### config.mk
export PLATFORM = ihp-sg13g2
export DESIGN_NAME = systolic_operand_feeder_flat
export DESIGN_NICKNAME = d
export VERILOG_FILES = /design/src/rtl/systolic_operand_feeder_if.sv /design/src/rtl/systolic_operand_feeder.sv /design/src/flat_wrapper.sv
export SDC_FILE = /design/constraint.sdc
export NUM_CORES = 2
export LEC_CHECK = 0
export BUFFER_PORTS_ARGS = -buffer_cell sg13g2_buf_2
export CAP_MARGIN = 20
export CORE_MARGIN = 20
export CORE_UTILIZATION = 30
export DETAILED_ROUTE_END_ITERATION = 12
export HOLD_SLACK_MARGIN = 0.05
export RECOVER_POWER = 25
export REMOVE_ABC_BUFFERS = 1
export SLEW_MARGIN = 25
export SYNTH_ARGS = -nofsm -noshare
export SYNTH_HDL_FRONTEND = slang
export SYNTH_SLANG_ARGS = --single-unit
### constraint.sdc
create_clock -name clk -period 5.2 [get_ports clk]
set_input_delay 0.52 -clock clk [delete_from_list [all_inputs] [get_ports clk]]
set_output_delay 0.52 -clock clk [all_outputs]
set_load 0.03 [all_outputs]
### src/rtl/systolic_operand_feeder_if.sv
// rtl/systolic_operand_feeder_if.sv - BRAM read, array edge and control bundle for the operand feeder
// Optional FEEDER_CYCLE_CNT_EN adds cycle_cnt to the bundle.
interface systolic_operand_feeder_if #(
    parameter int N  = 8,
    parameter int DW = 32,
    parameter int AW = 11
);
    logic              start;
    logic              abort;
    logic [AW-1:0]     k_len;
    logic              a_en;
    logic              b_en;
    logic [AW-1:0]     a_addr;
    logic [AW-1:0]     b_addr;
    logic [N*DW-1:0]   a_rdata;
    logic [N*DW-1:0]   b_rdata;
    logic [N*DW-1:0]   west_data;
    logic [N*DW-1:0]   north_data;
    logic              valid;
    logic              rst_flush;
    logic              complete_matmul;
    logic              result_w_comp;
    logic              busy;
    logic              done;
`ifdef FEEDER_CYCLE_CNT_EN
    logic [31:0]       cycle_cnt;
`endif

    modport master (
        output start, abort, k_len, a_rdata, b_rdata, result_w_comp,
        input  a_en, b_en, a_addr, b_addr, west_data, north_data, valid,
               rst_flush, complete_matmul, busy, done
`ifdef FEEDER_CYCLE_CNT_EN
        , input cycle_cnt
`endif
    );

    modport slave (
        input  start, abort, k_len, a_rdata, b_rdata, result_w_comp,
        output a_en, b_en, a_addr, b_addr, west_data, north_data, valid,
               rst_flush, complete_matmul, busy, done
`ifdef FEEDER_CYCLE_CNT_EN
        , output cycle_cnt
`endif
    );
endinterface

### src/rtl/systolic_operand_feeder.sv
// rtl/systolic_operand_feeder.sv - fetches A columns / B rows, skews them onto the systolic array edges
// Optional FEEDER_CYCLE_CNT_EN adds a saturating busy-cycle counter (cycle_cnt).
module systolic_operand_feeder #(
    parameter int N      = 8,
    parameter int DW     = 32,
    parameter int AW     = 11,
    parameter int PE_LAT = 1
) (
    input  logic                    clk,
    input  logic                    rst_n,
    systolic_operand_feeder_if.slave bus
);
    typedef enum logic [2:0] {
        S_IDLE,
        S_FLUSH,
        S_LOAD,
        S_DRAIN,
        S_COMPLETE,
        S_DONE
    } state_t;

    // r_t counts from the first address; valid spans t = 2 .. k_len + DRAIN_EXTRA.
    localparam int DRAIN_EXTRA = 3 * (N - 1) + PE_LAT + 1;
    localparam int CW          = AW + $clog2(DRAIN_EXTRA + 2);

    state_t           r_state;
    state_t           w_next;
    logic [AW-1:0]    r_klen;
    logic [CW-1:0]    r_t;
    logic             r_rd_vld;
    logic             r_abort_flush;
    logic [DW-1:0]    r_west_sr  [N][N];
    logic [DW-1:0]    r_north_sr [N][N];

    logic             w_kill;
    logic             w_accept;
    logic             w_load;
    logic             w_run;
    logic             w_last_addr;
    logic             w_drain_end;
    logic             w_valid;
    logic [CW-1:0]    w_klen_ext;
    logic             w_a_en;
    logic             w_flush;
    logic             w_complete;
    logic             w_done;
    logic [N*DW-1:0]  w_west;
    logic [N*DW-1:0]  w_north;

    assign w_kill      = bus.abort && (r_state != S_IDLE);
    assign w_accept    = (r_state == S_IDLE) && bus.start && !bus.abort;
    assign w_klen_ext  = CW'(r_klen);
    assign w_load      = (r_state == S_LOAD);
    assign w_run       = w_load || (r_state == S_DRAIN);
    assign w_last_addr = (r_t == (w_klen_ext - CW'(1)));
    assign w_drain_end = (r_t == (w_klen_ext + CW'(DRAIN_EXTRA)));
    assign w_valid     = w_run && (r_t >= CW'(2)) && (r_t <= (w_klen_ext + CW'(DRAIN_EXTRA)));

    always_ff @(posedge clk) begin
        if (!rst_n) begin
            r_state <= S_IDLE;
        end else begin
            r_state <= w_next;
        end
    end

    always_comb begin
        w_next     = r_state;
        w_a_en     = 1'b0;
        w_flush    = r_abort_flush;
        w_complete = 1'b0;
        w_done     = 1'b0;
        if (w_kill) begin
            w_next = S_IDLE;
        end else begin
            case (r_state)
                S_IDLE: begin
                    if (w_accept) begin
                        w_next = (bus.k_len == '0) ? S_DONE : S_FLUSH;
                    end
                end
                S_FLUSH: begin
                    w_flush = 1'b1;
                    w_next  = S_LOAD;
                end
                S_LOAD: begin
                    w_a_en = 1'b1;
                    if (w_last_addr) begin
                        w_next = S_DRAIN;
                    end
                end
                S_DRAIN: begin
                    if (w_drain_end) begin
                        w_next = S_COMPLETE;
                    end
                end
                S_COMPLETE: begin
                    w_complete = 1'b1;
                    if (bus.result_w_comp) begin
                        w_next = S_DONE;
                    end
                end
                S_DONE: begin
                    w_done = 1'b1;
                    w_next = S_IDLE;
                end
                default: w_next = S_IDLE;
            endcase
        end
        // An abort still issues the LOAD read that cycle; r_rd_vld drops it.
        if (w_kill && w_load) begin
            w_a_en = 1'b1;
        end
    end

    always_ff @(posedge clk) begin
        if (!rst_n) begin
            r_klen        <= '0;
            r_t           <= '0;
            r_rd_vld      <= 1'b0;
            r_abort_flush <= 1'b0;
        end else begin
            r_abort_flush <= w_kill;
            r_rd_vld      <= w_load && !bus.abort;
            if (w_accept) begin
                r_klen <= bus.k_len;
            end
            if (r_state == S_FLUSH) begin
                r_t <= '0;
            end else if (w_run) begin
                r_t <= r_t + CW'(1);
            end
        end
    end

    // Lane i taps stage i, giving 2+i cycles from address to edge.
    always_ff @(posedge clk) begin
        if (!rst_n || w_kill) begin
            for (int i = 0; i < N; i++) begin
                for (int d = 0; d < N; d++) begin
                    r_west_sr[i][d]  <= '0;
                    r_north_sr[i][d] <= '0;
                end
            end
        end else begin
            for (int i = 0; i < N; i++) begin
                r_west_sr[i][0]  <= r_rd_vld ? bus.a_rdata[i*DW +: DW] : '0;
                r_north_sr[i][0] <= r_rd_vld ? bus.b_rdata[i*DW +: DW] : '0;
                for (int d = 1; d < N; d++) begin
                    r_west_sr[i][d]  <= r_west_sr[i][d-1];
                    r_north_sr[i][d] <= r_north_sr[i][d-1];
                end
            end
        end
    end

    always_comb begin
        w_west  = '0;
        w_north = '0;
        for (int i = 0; i < N; i++) begin
            w_west[i*DW +: DW]  = r_west_sr[i][i];
            w_north[i*DW +: DW] = r_north_sr[i][i];
        end
    end

    assign bus.a_en            = w_a_en;
    assign bus.b_en            = w_a_en;
    assign bus.a_addr          = w_load ? r_t[AW-1:0] : '0;
    assign bus.b_addr          = w_load ? r_t[AW-1:0] : '0;
    assign bus.west_data       = w_west;
    assign bus.north_data      = w_north;
    assign bus.valid           = w_valid;
    assign bus.rst_flush       = w_flush;
    assign bus.complete_matmul = w_complete;
    assign bus.busy            = (r_state != S_IDLE);
    assign bus.done            = w_done;

`ifdef FEEDER_CYCLE_CNT_EN
    logic [31:0] r_cycle_cnt;

    always_ff @(posedge clk) begin
        if (!rst_n) begin
            r_cycle_cnt <= '0;
        end else if (w_accept) begin
            r_cycle_cnt <= '0;
        end else if ((r_state != S_IDLE) && (r_cycle_cnt != 32'hFFFF_FFFF)) begin
            r_cycle_cnt <= r_cycle_cnt + 32'd1;
        end
    end

    assign bus.cycle_cnt = r_cycle_cnt;
`endif
endmodule

### src/flat_wrapper.sv
// flat-port wrapper written by rule: the top's interface ports become plain ports
module systolic_operand_feeder_flat 
#(
    parameter int N      = 8,
    parameter int DW     = 32,
    parameter int AW     = 11,
    parameter int PE_LAT = 1
)
  (clk, rst_n, bus_start, bus_abort, bus_k_len, bus_a_rdata, bus_b_rdata, bus_result_w_comp, bus_a_en, bus_b_en, bus_a_addr, bus_b_addr, bus_west_data, bus_north_data, bus_valid, bus_rst_flush, bus_complete_matmul, bus_busy, bus_done);
  systolic_operand_feeder_if #(.N(N), .DW(DW), .AW(AW)) bus_i ();
  input  logic clk;
  input  logic rst_n;
  input wire logic [$bits(bus_i.start)-1:0] bus_start;
  input wire logic [$bits(bus_i.abort)-1:0] bus_abort;
  input wire logic [$bits(bus_i.k_len)-1:0] bus_k_len;
  input wire logic [$bits(bus_i.a_rdata)-1:0] bus_a_rdata;
  input wire logic [$bits(bus_i.b_rdata)-1:0] bus_b_rdata;
  input wire logic [$bits(bus_i.result_w_comp)-1:0] bus_result_w_comp;
  output wire logic [$bits(bus_i.a_en)-1:0] bus_a_en;
  output wire logic [$bits(bus_i.b_en)-1:0] bus_b_en;
  output wire logic [$bits(bus_i.a_addr)-1:0] bus_a_addr;
  output wire logic [$bits(bus_i.b_addr)-1:0] bus_b_addr;
  output wire logic [$bits(bus_i.west_data)-1:0] bus_west_data;
  output wire logic [$bits(bus_i.north_data)-1:0] bus_north_data;
  output wire logic [$bits(bus_i.valid)-1:0] bus_valid;
  output wire logic [$bits(bus_i.rst_flush)-1:0] bus_rst_flush;
  output wire logic [$bits(bus_i.complete_matmul)-1:0] bus_complete_matmul;
  output wire logic [$bits(bus_i.busy)-1:0] bus_busy;
  output wire logic [$bits(bus_i.done)-1:0] bus_done;
  assign bus_i.start = bus_start;
  assign bus_i.abort = bus_abort;
  assign bus_i.k_len = bus_k_len;
  assign bus_i.a_rdata = bus_a_rdata;
  assign bus_i.b_rdata = bus_b_rdata;
  assign bus_i.result_w_comp = bus_result_w_comp;
  assign bus_a_en = bus_i.a_en;
  assign bus_b_en = bus_i.b_en;
  assign bus_a_addr = bus_i.a_addr;
  assign bus_b_addr = bus_i.b_addr;
  assign bus_west_data = bus_i.west_data;
  assign bus_north_data = bus_i.north_data;
  assign bus_valid = bus_i.valid;
  assign bus_rst_flush = bus_i.rst_flush;
  assign bus_complete_matmul = bus_i.complete_matmul;
  assign bus_busy = bus_i.busy;
  assign bus_done = bus_i.done;
  systolic_operand_feeder #(.N(N), .DW(DW), .AW(AW), .PE_LAT(PE_LAT)) u_core (.clk(clk), .rst_n(rst_n), .bus(bus_i));
endmodule
Yosys cells after proc, flatten, opt, wreduce, memory -nomap -nowiden
Memory sizes are Yosys's and may differ from the RTL's.
Index checks and enable logic that the tools add are counted.
{ "totals": {"wordCells": 332, "memories": 2, "input_bits": 528, "reg_bits": 32, "out_inout_bits": 541, "mem_bits_ro": 0, "latch_bits": 0, "mem_bits_rw": 4096} }
{ "memory_table": {"columns": ["memory", "words", "width", "rd", "rd_clocked_by_memory_dff", "write_ports", "line", "text"], "rows": [
  ["u_core.r_north_sr", 8, 256, 8, 0, 8, "systolic_operand_feeder.sv:33", "logic [DW-1:0] r_north_sr [N][N];"],
  ["u_core.r_west_sr", 8, 256, 8, 0, 8, "systolic_operand_feeder.sv:32", "logic [DW-1:0] r_west_sr [N][N];"]
]} }
{ "op_classes": {"n_mux": 163, "n_bitwise": 129, "reduce_logical": 17, "magnitude_cmp": 2, "multipliers": 0, "shift": 0, "n_addsub": 3, "n_div": 0, "n_eq_ne": 11} }
{ "op_table": {"columns": ["cell", "n"], "rows": [
  ["$mux W32", 144],
  ["$or A1 B1 Y1", 128],
  ["$eq A16 B16 Y1", 2],
  ["$add A16 B1 Y16 const B", 1],
  ["$ge A16 B2 Y1 const B", 1],
  ["$le A16 B16 Y1", 1],
  ["$mux W3", 5],
  ["$pmux W3 S5", 1],
  ["$add A11 B5 Y12 const B", 1],
  ["$mux W1", 12],
  ["$sub A11 B1 Y12 const B", 1],
  ["$logic_not A11 Y1", 1],
  ["$mux W11", 1],
  ["$logic_and A1 B1 Y1", 7],
  ["$eq A3 B2 Y1 const B", 2],
  ["$eq A3 B3 Y1 const B", 2],
  ["$ne A2 B1 Y1 const B", 2],
  ["$ne A2 B2 Y1 const B", 2],
  ["$reduce_and A4 Y1", 1],
  ["$reduce_or A2 Y1", 2],
  ["$eq A3 B1 Y1 const B", 1],
  ["$logic_not A3 Y1", 1],
  ["$reduce_bool A3 Y1", 1],
  ["$logic_not A1 Y1", 2],
  ["other kinds (2)", 3]
]} }

Depth between registers and ports, before layout
{ "logic_depth": {"ltp_word": 6, "depth_mapped": 12, "depth_no_buf": 8} }

Worst setup path before layout
OpenSTA, ideal clock, no wires.
{ "synth_timing": {"kind": "register -> output", "start": "register u_core.r_klen[3]", "end": "output port bus_valid", "path_buffers": 3, "t_arrival_ps": 1443, "stages_incl_launch_ff": 12, "required_ps": 4680, "slack_ps": 3237, "cell_sequence": "dfrbpq_1 -> buf_4 -> o21ai_1 -> buf_4 -> nor4_2 -> buf_4 -> a21o_1 -> nand3b_1 -> nor4_2 -> nand4_1 -> a21oi_1 -> or2_1"} }
{ "synth_between": {"elab_chain_cells": 3} }
{ "synth_rtl": {"columns": ["element", "line", "text"], "rows": [
  ["start: declaration", "systolic_operand_feeder.sv:28", "logic [AW-1:0] r_klen;"],
  ["start signal: assignment", "systolic_operand_feeder.sv:126", "r_klen <= bus.k_len;"],
  ["$add A11 B5 Y12", "systolic_operand_feeder.sv:57", "assign w_valid = w_run && (r_t >= CW'(2)) && (r_t <= (w_klen_ext + CW'(DRAIN_EXTRA)));"],
  ["$le A16 B16 Y1", "systolic_operand_feeder.sv:57", null],
  ["$logic_and A1 B1 Y1", "systolic_operand_feeder.sv:57", null],
  ["end: declaration", "flat_wrapper.sv:25", "output wire logic [$bits(bus_i.valid)-1:0] bus_valid;"]
]} }
No other way between the ends.

==> out/qor.yml <==
clock_path_buffers: 4
die_w_um: 735
violations: "max-fanout violations"
die-height_um: 735
crit_path_max_incr_delay_ns: 0.39
dp_hpwl_um: 192000
fmax_mhz: 276
place.gp.congestion: 0.534
max-vdd-ir-drop_mv: 5.90
fin_nets: 10100
avgSynthCellArea_sq_um: 25.1
fin_skew_ns: 0.0171
power_density_nw_per_um2: 217
worstPathMaxFanout: 12
core_sq_um: 481000
synth_cell_type_count: 38
numPortBuffers: 1068
max-cap-violations: 0
grt_pass1_wl_um: 368000
syn_area_sq_um: 145000
synthFlopType: "dfrbpq_1"
cts_resized: 0
setup_violations: 0
drc: 0
p_total_mw: 41.9
drv_fanout: 2
rows: 183
maxSlewViolCount: 0
worstPathArrival_ns: 3.96
final.setup.tns_ns: 0
synth_commonest_cells: "dfrbpq_1, and2_1, buf_1"
clk_pin_slew_ns: 0.03
ys_ff_latch: 2336
wl_per_cell_um: 26.1
drive_above_1_share_pct: 10.1
routed_wl_um: 252000
period_share_pct: 69.7
ys_warn_count: 1
via_count: 43000
area_growth_pct: 33.3
critical_path_required_ns: 5.53
relSlewSlack_pct: 72.3
finalCriticalPeriod_ns: 3.62
multi_input_area_sq_um: 23800
hp-class: "reg -> reg"
nFillCells: 28000
yosysTopAreaCell: "dfrbpq_1"
rsz0062_at_grt: "no"
grt_use_total_pct: 5.88
clock_latency_ns: 0.47
grt_antenna_before_repair: 18
viasPerCell: 4.45
register_area_sq_um: 114000
cp_common_cell: "buf_1"
grt_pass1_vias: 45300
grt_max_degree: 17
p_leak_nw: 19400
hold_violations: 0
nWellTaps: 0
path_class: "reg -> reg"
path_cells: "nor2_1, nand2_1, a21oi_1, buf_1, buf_1, buf_1, buf_1, buf_1, buf_1, buf_1, buf_1, buf_1, buf_1, buf_1, buf_1, and2_1"
ant_nets: 0
yosysSeqAreaShare_pct: 78.9
htree_levels: 6
drt-initial-drc-count: 2013
cp-start-kind: "register"
overflow: 0
dr.pass1.iters: 5
cts_buffers: 373
cts_sinks: 2336
fin_util_pct: 40.2
post-synth-top-count-cell: "dfrbpq_1"
cts_root_buf: "buf_16"
outcome: "finished with violations"
tightestPinTransition_ns: 0.695
netlist_instances: 5767
die-area_sq_um: 541000
ios: 1069
start_util_pct: 30.2
worst_setup_path_end_kind: "register"
synth_area_leaders: "dfrbpq_1, and2_1, buf_1, buf_2, buf_4"
crit_slowest_cell: "buf_1"
synth_top_area_share_pct: 78.9
cts_tree: "done"
==> metrics by stage <==
step                      std cells  setup slack (ns)  hold WS (ns)  instance area, sq um
after floorplan                7272            -30.07         0.244                155000
after global placement         8751              1.79         0.244                168000
after detailed placement       8751              1.74         0.246                168000
after CTS                      9628              1.74        0.0502                194000
after global routing           9645              1.13        0.0509                193000
final                          9650              1.58         0.238                193000
==> area by class of cell <==
type | instances | share of cell area, %
multi-input cells | 2583 | 12.3
diodes | 5 | 0.0141
flip-flops and latches | 2336 | 59.2
repair buffers | 1972 | 10.3
clock buffers | 401 | 9.41
tie cells | 2336 | 8.77
inverters | 17 | 0.0479
==> critical path, delay by kind of cell, from the launching register on <==
| kind | cells | cell delay [ns] |
|---|---|---|
| AOI/OAI and AO/OA | 1 | 0.38 |
| buffers and inverters | 12 | 2.31 |
| and+or+nand+nor | 3 | 0.57 |
| DFF | 1 | 0.21 |
==> sequential cells by signal, indices dropped and copies added (netlist names) <==
signal	count
u_core.r_north_sr	1152
u_core.r_west_sr	1152
u_core.r_t	16
u_core.r_klen	11
u_core.r_state	3
u_core.r_abort_flush	1
u_core.r_rd_vld	1
==> cell usage in the layout, fill, tap and decap left out, types with 6 or more instances in the layout <==
cell type      netlist  layout
dlygate4sd3_1        0     493
buf_2              198     559
xnor2_1             16      16
nor2b_1             12      13
and2_1            2325    2325
nand2b_1            12      13
nor4_1               9      13
o21ai_1             21      21
buf_16               1     401
buf_1              608     915
nand3_1             13      13
nor3_1              20      20
and3_1               6       7
dfrbpq_1          2336    2336
nand4_1             11      11
mux2_1              13      13
nor2_1              28      28
inv_1               17      17
a21oi_1             15      15
tiehi                1    2336
a21o_1               6       6
nand2_1             29      29
xor2_1              12      12
==> power breakdown <==
| part | internal (mW) | total, mW | switching [mW] |
|---|---|---|---|
| Sequential | 24.4 | 24.4 | 0.0121 |
| Combinational | 0.395 | 0.945 | 0.549 |
| Clock | 11.2 | 16.6 | 5.34 |
==> per-layer routing <==
metal	wire, um	track usage (%)
Metal5	409	0.0240
Metal3	86000	7.48
Metal2	159000	16.7
Metal4	6190	0.263
==> final timing paths <==
check,slack (ns),end,cells after the start,from
min reg2reg,0.24,u_core.r_west_sr[1][621],1,u_core.r_west_sr[1][653]
max,1.58,u_core.r_north_sr[1][163],16,u_core.r_state[0]
min,0.24,u_core.r_west_sr[1][621],1,u_core.r_west_sr[1][653]
max reg2reg,1.58,u_core.r_north_sr[1][163],16,u_core.r_state[0]
==> what timing repair did <==
item,4_1_cts,5_1_grt
setup buffers,0,0
endpoints found under the hold margin,476,17
hold buffers,476,17
==> cells by family (layout without fill, tap and decap cells) <==
logic type | count (synthesis) | after routing | synth area share [%]
AO/OA/AOI/OAI | 52 | 52 | 0.365
XOR/XNOR | 28 | 28 | 0.280
buffers and inverters | 847 | 2390 | 4.63
flip-flops | 2336 | 2336 | 78.9
multiplexers | 13 | 13 | 0.163
other | 1 | 2341 | 0.00500
AND/OR/NAND/NOR | 2490 | 2490 | 15.6
Power figures use the tool's default switching activity.
